### src/rtl/chunk_adder.sv
// Multi-cycle adder/subtractor: one CHUNK-bit slice per RUN cycle, LSB slice first,
// with the carry held in a register between slices and a start/done handshake.
module chunk_adder #(
  parameter int unsigned WIDTH = 16,
  parameter int unsigned CHUNK = 4
) (
  input  logic             clk,
  input  logic             rst,
  input  logic             start,
  input  logic [WIDTH-1:0] a,
  input  logic [WIDTH-1:0] b,
  input  logic             cin,
  input  logic             sub,
  output logic             busy,
  output logic             done,
  output logic [WIDTH-1:0] sum,
  output logic             cout,
  output logic             ovf
);

  localparam int unsigned N  = WIDTH / CHUNK;
  localparam int unsigned KW = (N > 1) ? $clog2(N) : 1;

  typedef enum logic [1:0] {
    S_IDLE,
    S_RUN,
    S_DONE
  } state_t;

  state_t           state_q, state_d;
  logic [KW-1:0]    k_q, k_d;
  logic             c_q, c_d;
  logic [WIDTH-1:0] a_q, a_d;
  logic [WIDTH-1:0] b_q, b_d;
  logic [WIDTH-1:0] sum_q, sum_d;
  logic             cout_q, cout_d;
  logic             ovf_q, ovf_d;
  logic             busy_q, busy_d;
  logic             done_q, done_d;

  logic [CHUNK-1:0] a_sl, b_sl;
  logic [CHUNK:0]   slice;
  logic             c_msb;

  // Slice adder plus next-state/output logic
  always_comb begin
    state_d = state_q;
    k_d     = k_q;
    c_d     = c_q;
    a_d     = a_q;
    b_d     = b_q;
    sum_d   = sum_q;
    cout_d  = cout_q;
    ovf_d   = ovf_q;
    busy_d  = 1'b0;
    done_d  = 1'b0;
    a_sl    = '0;
    b_sl    = '0;

    for (int unsigned i = 0; i < N; i++) begin
      if (k_q == KW'(i)) begin
        a_sl = a_q[i*CHUNK +: CHUNK];
        b_sl = b_q[i*CHUNK +: CHUNK];
      end
    end
    slice = {1'b0, a_sl} + {1'b0, b_sl} + (CHUNK+1)'(c_q);
    // Carry into the slice MSB recovered from its sum bit and operand bits
    c_msb = slice[CHUNK-1] ^ a_sl[CHUNK-1] ^ b_sl[CHUNK-1];

    case (state_q)
      S_IDLE: begin
        if (start) begin
          a_d     = a;
          b_d     = b ^ {WIDTH{sub}};
          c_d     = cin ^ sub;
          k_d     = '0;
          state_d = S_RUN;
          busy_d  = 1'b1;
        end
      end
      S_RUN: begin
        for (int unsigned i = 0; i < N; i++) begin
          if (k_q == KW'(i)) sum_d[i*CHUNK +: CHUNK] = slice[CHUNK-1:0];
        end
        c_d = slice[CHUNK];
        if (k_q == KW'(N-1)) begin
          cout_d  = slice[CHUNK];
          ovf_d   = c_msb ^ slice[CHUNK];
          state_d = S_DONE;
          done_d  = 1'b1;
        end else begin
          k_d    = k_q + KW'(1);
          busy_d = 1'b1;
        end
      end
      S_DONE: state_d = S_IDLE;
      default: state_d = S_IDLE;
    endcase
  end

  always_ff @(posedge clk) begin
    if (rst) begin
      state_q <= S_IDLE;
      k_q     <= '0;
      c_q     <= 1'b0;
      a_q     <= '0;
      b_q     <= '0;
      sum_q   <= '0;
      cout_q  <= 1'b0;
      ovf_q   <= 1'b0;
      busy_q  <= 1'b0;
      done_q  <= 1'b0;
    end else begin
      state_q <= state_d;
      k_q     <= k_d;
      c_q     <= c_d;
      a_q     <= a_d;
      b_q     <= b_d;
      sum_q   <= sum_d;
      cout_q  <= cout_d;
      ovf_q   <= ovf_d;
      busy_q  <= busy_d;
      done_q  <= done_d;
    end
  end

  assign busy = busy_q;
  assign done = done_q;
  assign sum  = sum_q;
  assign cout = cout_q;
  assign ovf  = ovf_q;

endmodule
### config.mk
export PLATFORM = ihp-sg13g2
export DESIGN_NAME = chunk_adder
export DESIGN_NICKNAME = d
export VERILOG_FILES = /design/src/rtl/chunk_adder.sv
export SDC_FILE = /design/constraint.sdc
export NUM_CORES = 1
export LEC_CHECK = 0
export BUFFER_PORTS_ARGS = -buffer_cell sg13g2_buf_2
export CAP_MARGIN = 20
export CORE_UTILIZATION = 35
export CTS_CLUSTER_SIZE = 4
export DETAILED_ROUTE_END_ITERATION = 7
export PLACE_DENSITY = 0.61
export SYNTH_ARGS = -nofsm -noshare
export SYNTH_HDL_FRONTEND = slang
export SYNTH_SLANG_ARGS = --single-unit
### constraint.sdc
create_clock -name clk -period 2.8 [get_ports clk]
set_input_delay 0.42 -clock clk [delete_from_list [all_inputs] [get_ports clk]]
set_output_delay 0.42 -clock clk [all_outputs]
set_load 0.02 [all_outputs]
==> metrics.csv, run 1 <==
metric,value,unit
routedWlPerCell,22.5,um
grt_first_pass_wirelength,17.5,mm
cp-end-kind,flip-flop,
fmaxAchievable,544,MHz
ys_seq_area_share,49.4,%
core-area,15800,um^2
crit_path_start_kind,flip-flop,
hold_path.class,in2reg,
tightest_slew,359,ps
insertedDiodeCount,0,
synth_cell_types,28,
cp_max_fo,7,
dr_wl_metal3,5.05,mm
syn_to_final_growth,23.3,%
firstDrtPassIters,4,
grt_setup_unrepaired,false,
post_cts.repair.setup_buffers,0,
cts_resized,0,
drv_fanout,1,
first_global_vias,2884,
drive_gt1_share,15.4,%
synth_warnings,1,
post_drt_via_cell_ratio,5.48,
die_y,162,um
hpwl,8.65,mm
ant_nets,0,
num_io_pins,57,
placed_cells,457,
drcViolationCount,0,
grt_util_all_layers,5.87,%
cts_tree,built,
syn_area,5650,um^2
gp_congestion,0.501,
overflow,0,
setup_violations,0,
status,"finished, violations left",
num_tap_cells,0,
start_util,35.8,%
die_w,162,um
instances_no_fill,481,
cts_buffers,17,
maxCapViolCount,0,
final_nets,513,
fin_skew,3.13,ps
worst_ep_required_time,2990,ps
wl_metal4,321,um
die_area,26300,um^2
mostFrequentLayoutCells,"57 x dfrbpq_1, 57 x tiehi, 56 x buf_2, 55 x nand2_1, 42 x nor2_1",
tns,0,ps
grt_max_degree,17,
maxSlewViolCount,0,
violations,fanout limit,
cts_hold_buf,0,
antenna_found_initial,0,
clockBufferDepth,2,
synth-seq-cells,57,
port_buffers,56,
h-tree-depth,4,
syn_inst,343,
cts.sinks,57,
crit_type,reg2reg,
drtIter0Drc,90,
slew_headroom,85.7,%
cp.arrival,2030,ps
root_buffer,buf_4,
p_per_area,293,nW/um^2
hold_viol,0,
worst_ir_drop_vdd,0.00314,V
rows,33,
totalWireLength,10.8,mm
clk_pin_slew_worst_paths,30,ps
vias,2636,
post-route-period-util,65.6,%
wl_metal2,5.45,mm
synth_area_per_cell,16.5,um^2
period_needed,1840,ps
synthFlopType,dfrbpq_1,
clock_latency,330,ps
leakagePower,577,nW
[through the flow]
stage / area (um^2) / power (mW) / setup slack [ps] / hold WS, ps / util, %
after floorplan: 6060 / 1.32 / 1450 / 277 / -
after global placement: 6540 / 1.37 / 1040 / 285 / 41.4
after detailed placement: 6540 / 1.37 / 963 / 279 / 41.4
after CTS: 6970 / 2.06 / 956 / 243 / 44.1
after global routing: 6970 / 2.12 / 807 / 243 / 44.1
final: 6970 / 2.04 / 962 / 262 / 44.1
[worst max-delay path: stages (launching register included)]
cell      delay [ps]
dfrbpq_1         280
buf_1            270
mux4_1           330
o21ai_1          260
a21oi_2          230
xnor2_1          220
o21ai_1          130
[logic make-up (layout without fill, tap and decap cells)]
| kind of cell | Yosys count | in the layout | share of synthesized area [%] |
|---|---|---|---|
| simple gates | 165 | 165 | 24.3 |
| flops | 57 | 57 | 49.4 |
| compound gates | 53 | 53 | 9.50 |
| buf+inv | 34 | 116 | 4.75 |
| xor+xnor | 24 | 24 | 6.16 |
| mux | 9 | 9 | 5.71 |
| other cells | 1 | 57 | 0.128 |
[path summary, 6_finish.rpt]
check,from,endpoint,slack [ps],depth (start not counted)
worst max register to register,k_q[0],sum[2],960,6
worst min-delay path,a[5],a_q[5],260,3
worst max-delay path,k_q[0],sum[2],960,6
worst min register to register,cout,cout,280,2
[report_power, final]
part	total (mW)	internal (mW)	switching, mW
registers	1.17	1.15	0.0179
logic	0.193	0.0826	0.110
clock network	0.680	0.437	0.242
[cell usage after synthesis, types with 4 or more instances]
master | count | area, um^2
inv_1 | 11 | 59.9
nand3b_1 | 6 | 76.2
o21ai_1 | 10 | 90.7
nor3_1 | 31 | 281
a22oi_1 | 4 | 43.4
a221oi_1 | 6 | 87.1
a21oi_1 | 29 | 263
dfrbpq_1 | 57 | 2790
xor2_1 | 18 | 261
nor2_1 | 42 | 305
or4_1 | 4 | 58.1
nand3_1 | 7 | 63.5
xnor2_1 | 6 | 87.1
and2_1 | 4 | 36.3
nand2b_1 | 8 | 72.6
nand2_1 | 55 | 399
mux4_1 | 8 | 305
buf_1 | 20 | 145
[final cells by class]
cell class	instances	area (um^2)
clock buffer	17	392
multi-input combinational	251	2580
inverter	11	59.9
timing repair buffer	81	689
fill	1008	8840
sequential	57	2790
tie	57	414
clock inverter	7	38.1
[registers in the layout, indices dropped and copies added, names as in the netlist]
| name | count |
|---|---|
| state_q | 2 |
| b_q | 16 |
| done | 1 |
| c_q | 1 |
| sum | 16 |
| busy | 1 |
| cout | 1 |
| a_q | 16 |
| ovf | 1 |
| k_q | 2 |
[per-layer routing]
| layer | share of wire, % | up-vias | GRT usage [%] |
|---|---|---|---|
| Metal1 | - | 1434 | - |
| Metal2 | 50 | 1160 | 13.9 |
| Metal3 | 47 | 42 | 9.91 |
| Metal4 | 3.0 | 0 | 0.173 |
| Metal5 | 0 | - | 0 |
Power figures use the tool's default switching activity.
==> run 2, diff against run 1 <==
==> constraint.sdc (replaced) <==
create_clock -name clk -period 1.9 [get_ports clk]
set_input_delay 0.285 -clock clk [delete_from_list [all_inputs] [get_ports clk]]
set_output_delay 0.285 -clock clk [all_outputs]
set_load 0.02 [all_outputs]
==> metrics.csv, run 2 (same netlist as run 1, synthesis figures left out) <==
metric,value,unit,change
status,"finished, violations left",,
violations,fanout limit,,
post_cts.repair.setup_buffers,0,,unchanged
drv_fanout,1,,unchanged
maxSlewViolCount,0,,unchanged
crit_type,reg2reg,,
crit_path_start_kind,flip-flop,,
instances_no_fill,483,,+0.42%
overflow,0,,unchanged
h-tree-depth,4,,unchanged
path_cells,buf_2 -> mux4_1 -> a22oi_1 -> a21oi_2 -> xnor2_1 -> o21ai_1,,
cts_resized,0,,unchanged
cts.sinks,57,,unchanged
worst_ir_drop_vdd,0.00596,V,+90%
fin_skew,3.16,ps,+0.0296 ps
worst_ep_required_time,2090,ps,-900 ps
cts_tree,built,,
num_io_pins,57,,unchanged
holdWs,128,ps,-134 ps
setup_violations,0,,unchanged
drcViolationCount,0,,unchanged
die_y,162,um,unchanged
grt_setup_unrepaired,false,,
post-route-period-util,90.5,%,+25 points
period_needed,1720,ps,-119 ps
fill_cells,982,,-2.6%
rows,33,,unchanged
tightest_slew,342,ps,-16.4 ps
cp-end-kind,flip-flop,,
die_w,162,um,unchanged
slew_headroom,86.3,%,+0.66 points
clk_pin_slew_worst_paths,30,ps,about the same
maxCapViolCount,0,,unchanged
cts_buffers,17,,unchanged
cp_max_fo,8,,+1
hold_path.class,in2reg,,
totalWireLength,11.0,mm,+2.0%
p_per_area,432,nW/um^2,+47%
drtIter0Drc,124,,+38%
ant_nets,0,,unchanged
critical_path.top_delay_family,compound AO/OA/AOI/OAI gates,,
cts_hold_buf,0,,unchanged
clockBufferDepth,2,,unchanged
grt_max_degree,17,,unchanged
die_area,26300,um^2,unchanged
cp_slowest_cell,dfrbpq_1,,
cp.arrival,1910,ps,-120 ps
critPathBufInv,1,,unchanged
start_util,35.8,%,unchanged
crit_path_max_incr_delay,330,ps,about the same
hold_viol,0,,unchanged
antenna_found_initial,0,,unchanged
clock_latency,330,ps,about the same
num_tap_cells,0,,unchanged
post_drt_via_cell_ratio,5.58,,+1.8%
final_nets,515,,+0.39%
gp_congestion,0.500,,-0.14%
drive_gt1_share,15.5,%,+0.14 points
core-area,15800,um^2,unchanged
syn_to_final_growth,23.6,%,
mostFrequentLayoutCells,"57 x dfrbpq_1, 57 x tiehi, 57 x buf_2, 55 x nand2_1, 42 x nor2_1",,
leakagePower,577,nW,about the same
grt_util_all_layers,5.92,%,+0.042 points
firstDrtPassIters,4,,unchanged
hpwl,8.70,mm,+0.48%
first_global_vias,2829,,-1.9%
insertedDiodeCount,0,,unchanged
fmaxAchievable,582,MHz,+6.9%
hold_path.startpoint,rst,,
port_buffers,56,,unchanged
grt_first_pass_wirelength,17.4,mm,-0.29%
placed_cells,459,,+0.44%
routedWlPerCell,22.9,um,+1.6%
reg2reg_from,k_q[0],,
vias,2694,,+2.2%
root_buffer,buf_4,,
tns,0,ps,unchanged
cp-startpoint,k_q[0],,
run 2: stage by stage:
step           power (mW)  cell area (um^2)  setup slack, ps  util, %
4_1_cts              3.05              6990              186     44.2
5_1_grt              3.14              6990             50.0     44.2
2_1_floorplan        1.94              6060              552        -
3_3_place_gp         2.02              6560              269     41.5
6_report             3.02              6990              181     44.2
3_5_place_dp         2.03              6560              194     41.5
run 2: report_power, final:
part	internal, mW	total, mW	switching (mW)
Clock	0.644	1.00	0.357
Combinational	0.122	0.287	0.166
Sequential	1.70	1.73	0.0266
Total	2.47	3.02	0.549
run 2: final timing paths:
path / cells past startpoint / slack, ps / end
min reg2reg: 2 / 290 / cout
max: 6 / 180 / sum[2]
min: 2 / 130 / sum[13]
max reg2reg: 6 / 180 / sum[2]
run 2: area by class of cell:
type,count,area (um^2),area share (%)
tie cells,57,414,5.92
clock buffers,17,392,5.61
clock inverters,7,38.1,0.545
inverters,11,59.9,0.857
flip-flops and latches,57,2790,40.0
repair buffers,83,706,10.1
multi-input cells,251,2580,37.0
run 2: per-layer routing:
metal   up-vias  wire length (um)  share of wire, %  track usage [%]
Metal3       54              5070                46             9.67
Metal5        -                35              0.32                0
Metal2     1195              5610                51             14.5
Metal1     1442                 -                 -                -
Metal4        3               328               3.0                0
==> run 3, diff against run 2 <==
--- a/config.mk
+++ b/config.mk
@@ -5,12 +5,13 @@
 export SDC_FILE = /design/constraint.sdc
 export NUM_CORES = 1
 export LEC_CHECK = 0
+export ABC_AREA = 1
 export BUFFER_PORTS_ARGS = -buffer_cell sg13g2_buf_2
 export CAP_MARGIN = 20
-export CORE_UTILIZATION = 35
+export CORE_UTILIZATION = 47
 export CTS_CLUSTER_SIZE = 4
 export DETAILED_ROUTE_END_ITERATION = 7
-export PLACE_DENSITY = 0.61
+export PLACE_DENSITY = 0.77
 export SYNTH_ARGS = -nofsm -noshare
 export SYNTH_HDL_FRONTEND = slang
 export SYNTH_SLANG_ARGS = --single-unit
==> metrics.csv, run 3 <==
metric,value,unit,change
placed_cell_area,6120,um^2,-6.7%
cts_buffers,17,,unchanged
cts_hold_buf,0,,unchanged
ys_seq_area_share,53.6,%,+4.2 points
reg2reg_from,k_q[0],,
hold_path.startpoint,a[6],,
hpwl,7.69,mm,-12%
final_nets,501,,-2.7%
p_per_area,463,nW/um^2,+7.3%
yosys.area.top_type_share,53.6,%,+4.2 points
metal2_usage,19.6,%,+5.1 points
totalWireLength,9.78,mm,-11%
rows,27,,-18%
die_area,19700,um^2,-25%
antenna_found_initial,0,,unchanged
path_cells,nor2_2 -> buf_1 -> nand2_1 -> o21ai_1 -> nor2_2 -> inv_1 -> nand2_2 -> nand2_2 -> o21ai_1 -> nand2_2 -> nand2_2 -> xor2_1 -> a21oi_1,,
ant_nets,0,,unchanged
core-area,10700,um^2,-32%
hold_path.class,in2reg,,
root_buffer,buf_4,,
insertedDiodeCount,0,,unchanged
crit_path_max_incr_delay,330,ps,about the same
status,"finished, violations left",,
synth_area_per_cell,15.9,um^2,-3.3%
post_drt_via_cell_ratio,5.18,,-7.1%
maxSlewViolCount,0,,unchanged
fin_skew,5.25,ps,+2.09 ps
fmaxAchievable,590,MHz,+1.4%
clock_latency,330,ps,about the same
num_tap_cells,0,,unchanged
critPathBufInv,2,,+1
synth_warnings,1,,unchanged
synth_cell_types,23,,-18%
leakagePower,290,nW,-50%
synth_common_cells,"57 x dfrbpq_1, 54 x a21oi_1, 54 x o21ai_1, 41 x inv_1, 30 x nand2_1",,
critical_path.top_delay_family,simple AND/OR/NAND/NOR gates,,
period_needed,1690,ps,-23.8 ps
crit_path_start_kind,flip-flop,,
post-synth-top-count-cell,dfrbpq_1,,
start_util,48.8,%,+13 points
grt_first_pass_wirelength,15.7,mm,-10%
synth-seq-cells,57,,unchanged
cp-startpoint,k_q[0],,
cts_tree,built,,
drcViolationCount,0,,unchanged
firstDrtPassIters,4,,unchanged
clk_pin_slew_worst_paths,30,ps,about the same
grt_setup_unrepaired,false,,
syn_inst,327,,-4.7%
cp_max_fo,8,,unchanged
vias,2429,,-9.8%
setup_violations,0,,unchanged
first_global_vias,2548,,-9.9%
cp_slowest_cell,dfrbpq_1,,
yosysTopAreaCell,dfrbpq_1,,
slew_headroom,84.0,%,-2.4 points
num_io_pins,57,,unchanged
hold_viol,0,,unchanged
post-route-period-util,89.2,%,-1.3 points
cp-end-kind,flip-flop,,
use_metal3,10.4,%,+0.73 points
overflow,0,,unchanged
die_w,140,um,-13%
port_buffers,56,,unchanged
ys_top_cells_by_area,"dfrbpq_1 54%, a21oi_1 9.4%, o21ai_1 9.4%",,
clockBufferDepth,2,,unchanged
final_area,6550,um^2,-6.3%
cts_resized,0,,unchanged
tightest_slew,402,ps,+60.0 ps
tns,0,ps,unchanged
crit_type,reg2reg,,
die_y,140,um,-13%
drv_fanout,1,,unchanged
maxCapViolCount,0,,unchanged
mostFrequentLayoutCells,"57 x dfrbpq_1, 57 x tiehi, 57 x buf_2, 54 x o21ai_1, 54 x a21oi_1",,
violations,fanout limit,,
grt_max_degree,17,,unchanged
drive_gt1_share,19.4,%,+3.9 points
drtIter0Drc,100,,-19%
grt_use_metal4,0.118,%,+0.12 points
syn_area,5210,um^2,-7.8%
cts.sinks,57,,unchanged
routedWlPerCell,20.9,um,-8.8%
h-tree-depth,4,,unchanged
worst_ep_required_time,2100,ps,about the same
synthFlopType,dfrbpq_1,,
grt_busiest_layer,Metal2,,
gp_congestion,0.504,,+0.76%
syn_to_final_growth,25.6,%,
cp.arrival,1900,ps,about the same
worst_ir_drop_vdd,0.00398,V,-33%
critPathMostFrequentCell,nand2_2,,
grt_util_all_layers,7.24,%,+1.3 points
post_cts.repair.setup_buffers,0,,unchanged
-- run 3: changes by cell type in the layout (fill, tap and decap cells not counted), moves of 4 or more --
cell      previous run  this run
nor3_1              31         0
mux4_1               8         0
a221oi_1             6         1
a21oi_1             29        54
nand2_1             55        30
inv_1               18        48
nor2_1              42        12
nand2_2              0         8
nor2_2               0         6
o21ai_1             10        54
nand3b_1             6         0
or4_1                4         0
nand2b_1             8         0
-- run 3: path summary, 6_finish.rpt --
kind	depth (start not counted)	slack [ps]	end
setup reg to reg	13	210	sum[7]
hold / removal	3	110	a_q[6]
hold reg to reg	2	290	b_q[14]
setup / recovery	13	210	sum[7]
-- run 3: final cells by class --
class	instances	area, um^2
Inverter	43	249
Tie cell	57	414
Clock inverter	7	38.1
Sequential cell	57	2790
Multi-Input combinational cell	208	1980
Fill cell	594	4130
Clock buffer	17	392
Timing Repair Buffer	80	684
-- run 3: worst min-delay path, stage by stage --
cell     delay (ps)
buf_2            60
inv_1            30
a21oi_1          40
-- run 3: cell families after synthesis --
kind of cell,after synthesis,synth area share (%)
AOI/OAI and AO/OA,117,20.8
and+or+nand+nor,69,11.0
buffers and inverters,61,8.32
DFF,57,53.6
xor gates and xnor gates,22,6.13
other,1,0.139
-- run 3: where the power goes --
group,switching [mW],total (mW),internal (mW)
Clock,0.357,1.00,0.644
Combinational,0.177,0.281,0.104
Sequential,0.0315,1.75,1.72
Total,0.566,3.03,2.47
-- run 3: per-stage QoR --
stage | worst slack, ps | instances | utilization [%] | total power, mW | hold WS (ps)
6_report | 205 | 469 | 61.3 | 3.03 | 113
5_1_grt | 75.6 | 469 | 61.3 | 3.15 | 87.1
4_1_cts | 241 | 469 | 61.3 | 3.05 | 102
3_5_place_dp | 258 | 445 | 57.3 | 2.04 | 280
3_3_place_gp | 372 | 445 | 57.3 | 2.03 | 280
2_1_floorplan | 606 | 383 | - | 1.95 | 266
-- run 3: per-layer routing --
| metal | part of all wire [%] | wire (um) | vias to the layer above |
|---|---|---|---|
| Metal5 | 0 | 0 | - |
| Metal1 | - | - | 1340 |
| Metal2 | 57 | 5620 | 1056 |
| Metal3 | 40 | 3950 | 33 |
| Metal4 | 2.2 | 212 | 0 |
